==> src/rtl/mem_initiator.sv <==
// mem_initiator: CPU-side MFA/MOC master for a byte-addressed big-endian RAM (MEM_TIMEOUT_EN bounds ACCESS).
// Latency: req sampled at edge 0, done pulses in the cycle after edge 3 with a combinational MOC responder.
// Backpressure: req is only sampled in IDLE; requests while busy are dropped, and MOC stalls ACCESS/RELEASE.
module mem_initiator #(
    parameter int ADDR_W         = 8,
    parameter int TIMEOUT_CYCLES = 16
) (
    input  logic              clk,
    input  logic              reset_n,
    input  logic              req,
    input  logic              rw,
    input  logic [ADDR_W-1:0] addr,
    input  logic [1:0]        size,
    input  logic              ld_signed,
    input  logic [31:0]       wdata,
    output logic              busy,
    output logic              done,
    output logic              err,
    output logic [31:0]       rdata,
    output logic              mfa,
    output logic              mem_rw,
    output logic [ADDR_W-1:0] mem_addr,
    output logic [1:0]        mem_dsize,
    output logic [31:0]       mem_wdata,
    input  logic [31:0]       mem_rdata,
    input  logic              moc
);

    typedef enum logic [2:0] {
        IDLE    = 3'd0,
        SETUP   = 3'd1,
        ACCESS  = 3'd2,
        RELEASE = 3'd3,
        DONE    = 3'd4
    } state_t;

    localparam logic [ADDR_W:0] MEM_BYTES = {1'b1, {ADDR_W{1'b0}}};

    state_t          state, state_nxt;
    logic            ld_sgn;
    logic            err_q;
    logic            tmo;
    logic            illegal;
    logic [ADDR_W:0] nbytes;
    logic [ADDR_W:0] end_addr;
    logic [31:0]     rd_ext;

    // A transfer is illegal if its last byte would fall past the top of the RAM.
    always_comb begin
        nbytes = '0;
        case (size)
            2'b00:   nbytes = (ADDR_W+1)'(1);
            2'b01:   nbytes = (ADDR_W+1)'(2);
            default: nbytes = (ADDR_W+1)'(4);
        endcase
        end_addr = {1'b0, addr} + nbytes;
        illegal  = (size == 2'b11) || (end_addr > MEM_BYTES);
    end

    always_comb begin
        rd_ext = mem_rdata;
        case (mem_dsize)
            2'b00:   rd_ext = {{24{ld_sgn & mem_rdata[7]}}, mem_rdata[7:0]};
            2'b01:   rd_ext = {{16{ld_sgn & mem_rdata[15]}}, mem_rdata[15:0]};
            default: rd_ext = mem_rdata;
        endcase
    end

`ifdef MEM_TIMEOUT_EN
    localparam int CNT_W = $clog2(TIMEOUT_CYCLES + 1);

    logic [CNT_W-1:0] tmo_cnt;

    assign tmo = (state == ACCESS) && (tmo_cnt == CNT_W'(TIMEOUT_CYCLES - 1));

    always_ff @(posedge clk or negedge reset_n) begin
        if (!reset_n) begin
            tmo_cnt <= '0;
        end else if (state == SETUP) begin
            tmo_cnt <= '0;
        end else if (state == ACCESS && !moc) begin
            tmo_cnt <= tmo_cnt + 1'b1;
        end
    end
`else
    // Without the timeout ACCESS waits for MOC forever.
    assign tmo = (TIMEOUT_CYCLES < 0);
`endif

    always_ff @(posedge clk or negedge reset_n) begin
        if (!reset_n) begin
            state <= IDLE;
        end else begin
            state <= state_nxt;
        end
    end

    always_comb begin
        state_nxt = state;
        case (state)
            IDLE:    if (req) state_nxt = illegal ? DONE : SETUP;
            SETUP:   state_nxt = ACCESS;
            ACCESS:  if (moc || tmo) state_nxt = RELEASE;
            RELEASE: if (!moc) state_nxt = DONE;
            DONE:    state_nxt = IDLE;
            default: state_nxt = IDLE;
        endcase
    end

    // Handshake outputs are registered from the next state so the RAM sees glitch-free strobes.
    always_ff @(posedge clk or negedge reset_n) begin
        if (!reset_n) begin
            mfa       <= 1'b0;
            busy      <= 1'b0;
            done      <= 1'b0;
            err_q     <= 1'b0;
            ld_sgn    <= 1'b0;
            mem_rw    <= 1'b1;
            mem_addr  <= '0;
            mem_dsize <= '0;
            mem_wdata <= '0;
            rdata     <= '0;
        end else begin
            mfa  <= (state_nxt == ACCESS);
            busy <= (state_nxt != IDLE);
            done <= (state_nxt == DONE);
            if (state == IDLE && req) begin
                err_q <= illegal;
                if (!illegal) begin
                    mem_rw    <= rw;
                    mem_addr  <= addr;
                    mem_dsize <= size;
                    mem_wdata <= wdata;
                    ld_sgn    <= ld_signed;
                end
            end
            if (state == ACCESS) begin
                if (moc) begin
                    if (mem_rw) rdata <= rd_ext;
                end else if (tmo) begin
                    err_q <= 1'b1;
                end
            end
        end
    end

    assign err = done & err_q;

endmodule

==> config.mk <==
export PLATFORM = asap7
export DESIGN_NAME = mem_initiator
export DESIGN_NICKNAME = d
export VERILOG_FILES = /design/src/rtl/mem_initiator.sv
export SDC_FILE = /design/constraint.sdc
export NUM_CORES = 1
export LEC_CHECK = 0
export ABC_AREA = 1
export BUFFER_PORTS_ARGS = -buffer_cell BUFx4_ASAP7_75t_R
export CAP_MARGIN = 40
export CORE_MARGIN = 1
export CORE_UTILIZATION = 47
export CORNER = BC
export DETAILED_ROUTE_END_ITERATION = 8
export PLACE_DENSITY_LB_ADDON = 0.12
export SYNTH_ARGS = -nofsm -noshare
export SYNTH_HDL_FRONTEND = slang
export SYNTH_SLANG_ARGS = --single-unit
==> constraint.sdc <==
# times in ps, capacitances in fF
create_clock -name clk -period 160 [get_ports clk]
set_input_delay 8 -clock clk [delete_from_list [all_inputs] [get_ports clk]]
set_output_delay 8 -clock clk [all_outputs]
set_load 1 [all_outputs]
# Word level (Yosys, flattened, before mapping)
# Index checks and enable logic that the tools add are counted.
[totals] register_bits=83 input_bits=80 elab_cells=40
[classes] addsub=1 order_cmp=1 n_eq_ne=8 mux=7 bitwise=4 reduce_logical=8
[ops] cell="32-bit case mux with 2 select lines" n=1
[ops] cell="3-bit two-way mux" n=4
[ops] cell="3-bit case mux with 4 select lines" n=1
[ops] cell="8-bit by 9-bit adder with 9-bit output" n=1
[ops] cell="3-bit by 2-bit == test with 1-bit output, second input constant" n=3
[ops] cell="9-bit > comparator, second input constant" n=1
[ops] cell="3-bit case mux with 2 select lines" n=1
[ops] cell="2-bit by 1-bit == test with 1-bit output, second input constant" n=2
[ops] cell="2-bit zero test" n=2
[ops] cell="1-bit AND" n=3
[ops] cell="3-bit by 1-bit == test with 1-bit output, second input constant" n=1
[ops] cell="3-bit == test, second input constant" n=1
[ops] cell="3-bit zero test" n=1
[ops] cell="3-bit AND reduction" n=1
[ops] cell="3-bit nonzero test" n=1
[ops] cell="2-bit == test, second input constant" n=1
[ops] cell="2-bit AND reduction" n=1
[ops] cell="1-bit logical AND" n=1
[ops] cell="1-bit logical OR" n=1
[ops] cell="1-bit NOT" n=1

# Depth between registers and ports, before layout
# Gate-level depths: netlist (run 1).
[depth] depth_word=9 ltp_mapped=7

# Worst setup path after synthesis (run 1)
# OpenSTA, ideal clock, no wires.
[synth_path] path_type="register to register" start="reg mem_dsize[0]" end="reg rdata[21]" t_arrival_ps=158.0 required_ps=144.7 path_slack_ps=-13.3 path_stages_with_launch=8 cell_sequence="DFFASRHQNx1 INVx3 OR4x1 BUFx6f NAND2x2 NOR2x2 BUFx12f AOI22x1"
[synth_between] elab_chain_cells=2 elab_cells_between_ends=3 classes_between="eq/ne (1); mux (1); reduce/logical (1)"
[synth_rtl] item="from (decl)" line_no="23" text="output logic [1:0] mem_dsize,"
[synth_rtl] item="from (signal assigned)" line_no="132" text="mem_dsize <= size;"
[synth_rtl] item="2-bit by 1-bit == test with 1-bit output / 2-bit zero test (equally long branches)" line_no="62" text="case (mem_dsize)"
[synth_rtl] item="32-bit case mux with 2 select lines *" line_no="62"
[synth_rtl] item="to (signal assigned)" line_no="139" text="if (mem_rw) rdata <= rd_ext;"
[synth_rtl] item="to (decl)" line_no="19" text="output logic [31:0] rdata,"
# Mark *: on every way between the ends. The rest lies on a longest branch, timed or not.
# A chain may end at the register's enable or synchronous reset.

# Worst setup path in the final report (run 1)
[layout_path] start="reg state[1]" end="reg mem_wdata[19]"
[layout_between] elab_chain_cells=3
[layout_rtl] item="from (decl)" line_no="39" text="state_t state, state_nxt;"
[layout_rtl] item="from (signal assigned)" line_no="94" text="state <= state_nxt;"
[layout_rtl] item="3-bit zero test" line_no="127" text="if (state == IDLE && req) begin"
[layout_rtl] item="1-bit logical AND" line_no="127"
[layout_rtl] item="2-bit AND reduction (no line)"
[layout_rtl] item="to (signal assigned)" line_no="133" text="mem_wdata <= wdata;"
[layout_rtl] item="to (decl)" line_no="24" text="output logic [31:0] mem_wdata,"
# Every way passes these cells.

==> results_dict.tcl, run 1 <==
set metrics [dict create \
    grtUsageTotal 0.105 \
    areaGrowthSynthToFinish_pct 71.5 \
    ff2ff_path_depth 7 \
    topRoutingLayerUsed "M5" \
    syn_inst 432 \
    cts_max_level 3 \
    port-buffer-count 158 \
    initial_core_util 0.478 \
    core_um2 124 \
    hold_viol 0 \
    worstMarginPinSlew_ps 149 \
    maxSlewHeadroom 0.535 \
    fillers 526 \
    status "finished, violations left" \
    drv_cap 0 \
    fin_tns_setup_ps -218 \
    finalWorstSetupSlack_ps -6.77 \
    drc 0 \
    rows 41 \
    wl_m4_um 171 \
    power_uw 4370 \
    r2r-start "state[1]" \
    cts_tree "done" \
    grt_max_degree 42 \
    async_reset_ff_frac 1.00 \
    cts-root-buf "BUFx4" \
    ys_seq_area_frac 0.525 \
    wirelength_um 1580 \
    ir_worst_vdd_mv 27.2 \
    clock.fmax_mhz 6000 \
    r2r-end "mem_wdata[19]" \
    insertion_delay_ps 47 \
    fin_cells 989 \
    netlist_top_cells_count "INVx1 (137), DFFASRHQNx1 (82), NAND2x1 (78)" \
    gp_congestion 0.516 \
    dp_cells 758 \
    layout_min_cycle_time_ps 167 \
    diodes 0 \
    worstSetupStartpointType "flip-flop" \
    vias_per_cell 5.53 \
    cp.required_ps 194 \
    setup_viol 55 \
    grt_pass1_vias 5272 \
    cts.clk_slew.worst_paths_ps 19 \
    cts_inserted_buffers 9 \
    fin_hold_ws_ps 1.90 \
    drt_iter0_markers 63 \
    skew_ps 2.48 \
    wl_m2_um 488 \
    fp.dieH_um 13.2 \
    synth_area_um2 59.2 \
    synth.most_common_cell "INVx1" \
    worstPathMaxFanout 6 \
    path_cells "AND2x2 > AND3x4 > NAND2x2 > BUFx6f > BUFx12f > NAND2x1 > OAI21x1" \
    worst_hold_path_type "in2reg" \
    wl_m3_um 829 \
    rsz0062_at_grt "yes" \
    wire_per_inst_um 1.60 \
    cp_slowest_cell "DFFASRHQNx1" \
    crit_cells 7 \
    cts.sinks 82 \
    path_class "reg2reg" \
    clock_path_buffers 2 \
    r2r_setup_slack_ps -7 \
    p_leak_uw 0.0553 \
    synth_seq_cells 82 \
    synth_area_leaders "DFFASRHQNx1 (53%), NAND2x1 (12%), OAI21x1 (10%)" \
    worstSetupStartpoint "state[1]" \
    fp.dieArea_um2 175 \
    synth_ff_type "DFFASRHQNx1" \
    grt-ovfl-total 0 \
    cp.arrival_ps 201 \
    grt_pass1_wl_um 2390 \
    drtAntennaViolNets 0 \
    synth_cell_types 24 \
    critPathCaptureType "flip-flop" \
    drt_pass1_iterations 2 \
    netlist.top_cell.by_area "DFFASRHQNx1" \
    cp_top_family "simple AND/OR/NAND/NOR gates" \
    min_period_over_period 1.04 \
    path_buf_inv 2 \
    layout-drive-gt1-share 0.497 \
    yosys.area.top_type_share 0.525 \
    nets 982 \
    die_x_um 13.2 \
    ios 159 \
    synth_area_per_cell_um2 0.137 \
    p_per_area_nw_per_um2 43000 \
    yosysWarningCount 1 \
    vias 5468 \
    dp_hpwl_um 947 \
    slew_viol_final 0 \
    endpoint "mem_wdata[19]" \
    slowest_delay_ps 47 \
    violations "setup timing" \
]
repair_timing:
action | CTS | global route
hold buffers | 157 | 33
cloned | 1 | 8
endpoints found under the setup margin | 60 | 76
setup buffers | 0 | 16
pin swaps | 1 | 13
endpoints found under the hold margin | 120 | 22
resized for setup | 7 | 29
metal layers:
layer,GRT usage,up-vias
M5,0.0476,0
M1,-,2116
M2,0.213,2867
M7,0,-
M6,0,0
M4,0.0353,96
M3,0.220,389
worst reg2reg max path: stages (launching register included):
cell         delay (ps)
DFFASRHQNx1          47
AND2x2               20
AND3x4               21
NAND2x2              13
BUFx6f               19
BUFx12f              16
NAND2x1              11
OAI21x1               7
worst min path at each step:
stage	start	end	slack [ps]	cells past startpoint
after floorplan	reset_n	mem_rw	-18	0
after global routing	mem_rdata[22]	rdata[22]	0.3	5
after global placement	reset_n	rdata[11]	23	1
after CTS	mem_rdata[26]	rdata[26]	-22	3
after detailed placement	reset_n	rdata[11]	24	1
final	addr[4]	mem_addr[4]	2	5
metrics by stage:
step | utilization | worst slack (ps) | instance area (µm²)
2_1_floorplan | - | -12.2 | 62.9
3_3_place_gp | 0.664 | -1.24 | 82.1
3_5_place_dp | 0.664 | -2.60 | 82.1
4_1_cts | 0.773 | -5.04 | 95.6
5_1_grt | 0.820 | -11.8 | 102
6_report | 0.820 | -6.77 | 102
registers in the layout (all words and copies together), names as in the netlist:
name	cells
done	1
mem_addr	8
mem_rw	1
state	2
err_q	1
mem_wdata	32
mfa	1
ld_sgn	1
busy	1
rdata	32
mem_dsize	2
cell families (layout without fill, tap and decap cells):
logic type      Yosys count  after routing  synth area share
compound gates           90             90             0.181
buf+inv                 157            550             0.135
flops                    82             82             0.525
other cells               1             82          0.000739
simple gates            102            103             0.158
placed cells by master, fill, tap and decap left out, drive strengths merged:
cell         n
AOI21        5
BUF        407
NAND3        2
DFFASRHQN   82
OAI21       52
AOI22       16
TIEHI       82
OR3          1
AND2         5
OR4          2
NAND2       81
INV        143
AND3         3
OA21        16
NOR3         1
NOR2         8
AO21         1
report_power, final:
part	internal, µW	switching [µW]
clock network	225	272
logic	1330	1100
registers	1270	171
total	2820	1540
cell type report:
class,instances,area [µm²],area share
clock buffer,12,1.40,0.0138
clock inverter,4,0.292,0.00287
inverter,139,6.14,0.0605
multi-input combinational,193,21.0,0.207
sequential,82,31.1,0.306
tap,82,2.39,0.0236
tie,82,3.59,0.0353
timing repair buffer,395,35.6,0.351
Power figures use the tool's default switching activity.
==> run 2: changes to the inputs <==
Settings changed: CORE_UTILIZATION 47 to 35.
==> run 2 against run 1 <==
Effect of this change:
- the run still ends with setup timing unresolved
- global-route usage decreased by 2.5 points
- clock power rose by 4%
- largest cell class unchanged
- critical path depth fell by 1
- critical path type unchanged
- critical endpoint is now rdata[30]
- first-iteration DRC count grew 56%
==> results_dict.tcl, run 2 (synthesis gave the netlist of run 1 again) <==
set metrics [dict create \
    grt-ovfl-total 0 \
    areaGrowthSynthToFinish_pct 73.8 \
    critPathCaptureType "flip-flop" \
    r2r-start "mem_dsize[1]" \
    cp_slowest_cell "DFFASRHQNx1" \
    worstSetupStartpointType "flip-flop" \
    p_per_area_nw_per_um2 42700 \
    cts-root-buf "BUFx4" \
    cts_max_level 3 \
    clock.fmax_mhz 5990 \
    status "finished, violations left" \
    clock_path_buffers 2 \
    pre_cts_ws_ps -3.71 \
    port-buffer-count 158 \
    layout_min_cycle_time_ps 167 \
    path_cells "INVx2 > OR4x1 > NAND2x2 > NOR2x2 > BUFx4f > AOI22x1" \
    wl_m2_um 536 \
    grtUsageTotal 0.0797 \
    drt_pass1_iterations 3 \
    finalWorstSetupSlack_ps -7.06 \
    grt_max_degree 31 \
    slew_viol_final 0 \
    diodes 0 \
    final_common_cell "BUFx2" \
    fp.dieArea_um2 225 \
    ir_worst_vdd_mv 9.87 \
    vias_per_cell 5.32 \
    min_period_over_period 1.04 \
    gp_congestion 0.558 \
    cts.sinks 82 \
    wl_m4_um 148 \
    ff2ff_path_depth 6 \
    dp_hpwl_um 1010 \
    core_um2 164 \
    final_core_util 0.626 \
    r2r_setup_slack_ps -7 \
    rows 47 \
    cp.required_ps 193 \
    final_cell_mix "BUFx2 (200), BUFx4 (164), INVx1 (136)" \
    cp.arrival_ps 200 \
    wire_per_inst_um 1.45 \
    grt_pass1_wl_um 2360 \
    hold_depth 5 \
    multi_input_area_um2 21.7 \
    min_to "mem_dsize[0]" \
    hold_viol 0 \
    worstPathMaxFanout 4 \
    die_x_um 15.0 \
    violations "setup timing" \
    drv_cap 0 \
    initial_core_util 0.360 \
    drc 0 \
    insertion_delay_ps 47 \
    slowest_delay_ps 47 \
    cts_tree "done" \
    drtAntennaViolNets 0 \
    cts.clk_slew.worst_paths_ps 19 \
    wl_m3_um 696 \
    layout-drive-gt1-share 0.512 \
    vias 5337 \
    top_regs "mem_wdata x32, rdata x32, mem_addr x8" \
    p_leak_uw 0.0562 \
    ios 159 \
    grt_pass1_vias 5298 \
    nets 985 \
    cts_inserted_buffers 9 \
    maxSlewHeadroom 0.668 \
    setup_viol 58 \
    fp.dieH_um 15.0 \
    worstMarginPinSlew_ps 106 \
    min-delay-start "size[0]" \
    register_area_um2 31.1 \
    worst_hold_path_type "in2reg" \
    rsz0062_at_grt "yes" \
    r2r-end "rdata[30]" \
    skew_ps 3.17 \
    wirelength_um 1450 \
    fillers 887 \
    drt_iter0_markers 98 \
    path_class "reg2reg" \
]
==> run 2: cell types whose count changed in the layout (fill, tap and decap cells not counted), sizes merged <==
| cell | previous run | this run |
|---|---|---|
| BUF | 407 | 413 |
| INV | 143 | 140 |
==> run 2: what timing repair did <==
action	CTS	global route
gates resized for setup	16	30
hold endpoints to repair	109	26
setup buffers	5	11
cloned	1	5
hold buffers	159	36
endpoints found under the setup margin	68	76
pin swaps	10	18
==> run 2: how the worst max path moves through the flow <==
stage,start,to,cells past startpoint
after CTS,mem_dsize[1],rdata[27],6
after floorplan,mem_dsize[1],rdata[21],7
after global placement,state[1],rdata[0],6
after detailed placement,state[1],rdata[4],6
final,mem_dsize[1],rdata[30],6
after global routing,state[1],mem_addr[6],6
==> run 2: critical path: cells and delay by family (launching register included) <==
kind                   cells  cell delay [ps]
AOI/OAI and AO/OA          1               12
buffers and inverters      2               33
DFF                        1               47
and+or+nand+nor            3               59
==> run 2: stage by stage <==
| stage | hold WS [ps] | power, µW | cells | area, µm² | TNS, ps |
|---|---|---|---|---|---|
| after floorplan | -17.8 | 2720 | 513 | 62.9 | -212 |
| after global placement | 21.2 | 3560 | 771 | 82.8 | -24.9 |
| after detailed placement | 19.7 | 3580 | 771 | 82.8 | -46.8 |
| after CTS | -22.0 | 4240 | 952 | 97.5 | -249 |
| after global routing | -0.271 | 4570 | 1004 | 103 | -560 |
| final | 1.91 | 4400 | 1004 | 103 | -244 |
==> run 2: cell type report <==
| class | instances | area share |
|---|---|---|
| inverters | 139 | 0.0599 |
| clock inverters | 1 | 0.000709 |
| multi-input cells | 193 | 0.211 |
| flip-flops and latches | 82 | 0.302 |
| clock buffers | 15 | 0.0167 |
| repair buffers | 398 | 0.348 |
| tie cells | 82 | 0.0349 |
| well taps | 94 | 0.0266 |
==> run 2: where the power goes <==
group	leakage, µW	internal [µW]	total [µW]	switching [µW]
Combinational	0.0453	1330	2440	1110
Sequential	0.00953	1270	1440	171
Clock	0.00140	259	517	258
==> run 2: layer usage <==
layer  vias up  GRT usage  part of all wire
M7           -          0                 0
M6           0          0                 0
M5           0     0.0302             0.049
M4          81     0.0390              0.10
M3         290      0.158              0.48
M2        2844      0.165              0.37
M1        2122          -                 -
==> run 3: changes to the inputs <==
Settings changed: ABC_AREA 1 to 0.
==> run 3 against run 2 <==
Effect of this change:
- final cell count down 14%
- the run still ends with setup timing unresolved
- combinational power down 18%
- clock power about the same
- setup slack better by 4.2 ps
- sequential share of layout area up 3.5 points
- highest routed layer is now M6
- global-route usage up 0.19 points
- hold slack better by 0.61 ps
- sequential power up 3%
- register-to-register slack better by 4 ps
==> results_dict.tcl, run 3 <==
set metrics [dict create \
    nets 841 \
    power_uw 4010 \
    cts_inserted_buffers 9 \
    die_x_um 14.8 \
    rsz0062_at_grt "yes" \
    p_clk_frac 0.129 \
    p_int_uw 2740 \
    clock.fmax_mhz 6140 \
    netlist_top_cells_count "INVx1 (85), DFFASRHQNx1 (82), AND2x2 (47)" \
    drc 0 \
    switching_share 0.316 \
    yosysWarningCount 1 \
    synth.most_common_cell "INVx1" \
    cts-root-buf "BUFx4" \
    async_reset_ff_frac 1.00 \
    maxSlewHeadroom 0.577 \
    top_regs "mem_wdata x32, rdata x32, mem_addr x8" \
    syn_inst 385 \
    synth_ff_type "DFFASRHQNx1" \
    slowest_delay_ps 52 \
    r2r_setup_slack_ps -3 \
    synth_seq_cells 82 \
    path_class "reg2reg" \
    yosys.area.top_type_share 0.542 \
    grt_pass1_wl_um 2270 \
    ios 159 \
    fp.dieArea_um2 219 \
    grt_use_m3 0.160 \
    p_per_area_nw_per_um2 43400 \
    diodes 0 \
    gp_congestion 0.558 \
    netlist.top_cell.by_area "DFFASRHQNx1" \
    worstPathMaxFanout 8 \
    critPathCaptureType "flip-flop" \
    layout_min_cycle_time_ps 163 \
    gr-usage-m4 0.0380 \
    grt-ovfl-total 0 \
    final_cell_mix "BUFx4 (166), BUFx2 (120), DFFASRHQNx1 (82), TIEHIx1 (82), INVx1 (81)" \
    vias_per_cell 5.84 \
    path_cells "BUFx3 > AND5x2 > BUFx6f > AND2x4 > AO21x1" \
    insertion_delay_ps 47 \
    power_switching_uw 1270 \
    cts.sinks 82 \
    rows 47 \
    cp.arrival_ps 196 \
    grt_util_m2 0.171 \
    hold_viol 0 \
    synth_area_um2 57.3 \
    areaGrowthSynthToFinish_pct 60.9 \
    cts_tree "done" \
    clock_path_buffers 2 \
    drt_iter0_markers 129 \
    setup_viol 19 \
    synth_cell_types 29 \
    dp_hpwl_um 1030 \
    ys_seq_area_frac 0.542 \
    fp.dieH_um 14.8 \
    drt_pass1_iterations 4 \
    initial_core_util 0.354 \
    p_leak_uw 0.0498 \
    vias 5014 \
    core_um2 162 \
    cts.clk_slew.worst_paths_ps 18 \
    grt_pass1_vias 4874 \
    skew_ps 2.93 \
    power.share.sequential 0.370 \
    min_period_over_period 1.02 \
    worstMarginPinSlew_ps 135 \
    top_usage_layer "M2" \
    ir_worst_vdd_mv 8.87 \
    worst_hold_path_type "in2reg" \
    layout-drive-gt1-share 0.514 \
    grt_max_degree 37 \
    violations "setup timing" \
    path_buf_inv 2 \
    port-buffer-count 158 \
    cp_top_family "flip-flops" \
    finalWorstSetupSlack_ps -2.86 \
    drv_cap 0 \
    cp.required_ps 194 \
    slew_viol_final 0 \
    cts_max_level 3 \
    final_common_cell "BUFx4" \
    wire_per_inst_um 1.70 \
    synth_area_leaders "DFFASRHQNx1 (54%), AO32x1 (7.5%), AND2x2 (7.2%)" \
    drtAntennaViolNets 0 \
    comb_power_share 0.501 \
    status "finished, violations left" \
    grtUsageTotal 0.0817 \
    fin_tns_setup_ps -25.1 \
    wirelength_um 1460 \
    synth_area_per_cell_um2 0.149 \
    worstSetupStartpointType "flip-flop" \
    cp_slowest_cell "DFFASRHQNx1" \
]
==> run 3: cell count changes after synthesis, sizes merged, moves of 5 or more <==
cell / previous run / this run
OA21: 16 / 10
NOR2: 8 / 3
NAND2: 80 / 22
OAI21: 52 / 12
INV: 139 / 86
AOI21: 5 / 11
AND2: 5 / 47
AND3: 3 / 10
AO32: 0 / 37
AO21: 1 / 9
BUF: 18 / 26
==> run 3: repair_timing <==
action                                  4_1_cts  5_1_grt
hold endpoints to repair                    114        6
setup buffers                                 3        1
endpoints found under the setup margin       57       70
hold buffers                                112        6
resized for setup                            14       11
pin swaps                                    15       23
gates cloned                                  2        2
==> run 3: final cells by class <==
cell class | count | area, µm²
Clock buffer | 14 | 1.71
Clock inverter | 1 | 0.0729
Fill cell | 871 | 69.5
Inverter | 86 | 3.86
Multi-Input combinational cell | 192 | 20.6
Sequential cell | 82 | 31.1
Tap cell | 94 | 2.74
Tie cell | 82 | 3.59
Timing Repair Buffer | 308 | 28.6
==> run 3: worst register-to-register path, stage by stage, from the launching register on <==
cell         delay [ps]
DFFASRHQNx1          52
BUFx3                18
AND5x2               33
BUFx6f               18
AND2x4               18
AO21x1               11
==> run 3: logic make-up (layout without fill, tap and decap cells) <==
logic type,after synthesis,after routing,share of synthesized area
flops,82,82,0.542
compound gates,96,96,0.196
other cells,1,82,0.000763
simple gates,94,96,0.153
buf+inv,112,409,0.108
==> run 3: routing by layer <==
metal  vias to the layer above  routed length (µm)
M1                        1931                   -
M2                        2665                 509
M3                         318                 698
M4                          95                 174
M5                           5                  74
M6                           0                   3
M7                           -                   0
==> run 3: power groups by stage <==
stage | registers [µW] | logic [µW] | clock network, µW
after floorplan | 1490 | 1030 | 0
after global placement | 1510 | 1840 | 0
after detailed placement | 1520 | 1850 | 0
after CTS | 1480 | 1980 | 528
after global routing | 1500 | 2110 | 551
final | 1480 | 2010 | 517
==> run 3: path summary, 6_finish.rpt <==
kind	to	depth (start not counted)	startpoint
max	rdata[1]	5	done
min in group asynchronous	mem_addr[5]	5	reset_n
min	rdata[30]	5	mem_rdata[30]
max in group asynchronous	mem_rw	5	reset_n
max reg2reg	rdata[1]	5	done
min reg2reg	rdata[28]	1	rdata[28]
==> run 3: per-stage QoR <==
| step | worst slack, ps | hold slack [ps] | cells | cell area (µm²) | util |
|---|---|---|---|---|---|
| 3_5_place_dp | -2.57 | 20.2 | 718 | 80.2 | 0.496 |
| 2_1_floorplan | -11.8 | -17.8 | 466 | 61.4 | - |
| 6_report | -2.86 | 2.52 | 859 | 92.3 | 0.571 |
| 5_1_grt | -7.03 | 0.0838 | 859 | 92.3 | 0.571 |
| 4_1_cts | -3.61 | 0.0303 | 850 | 91.2 | 0.564 |
| 3_3_place_gp | -1.60 | 20.2 | 718 | 80.2 | 0.496 |
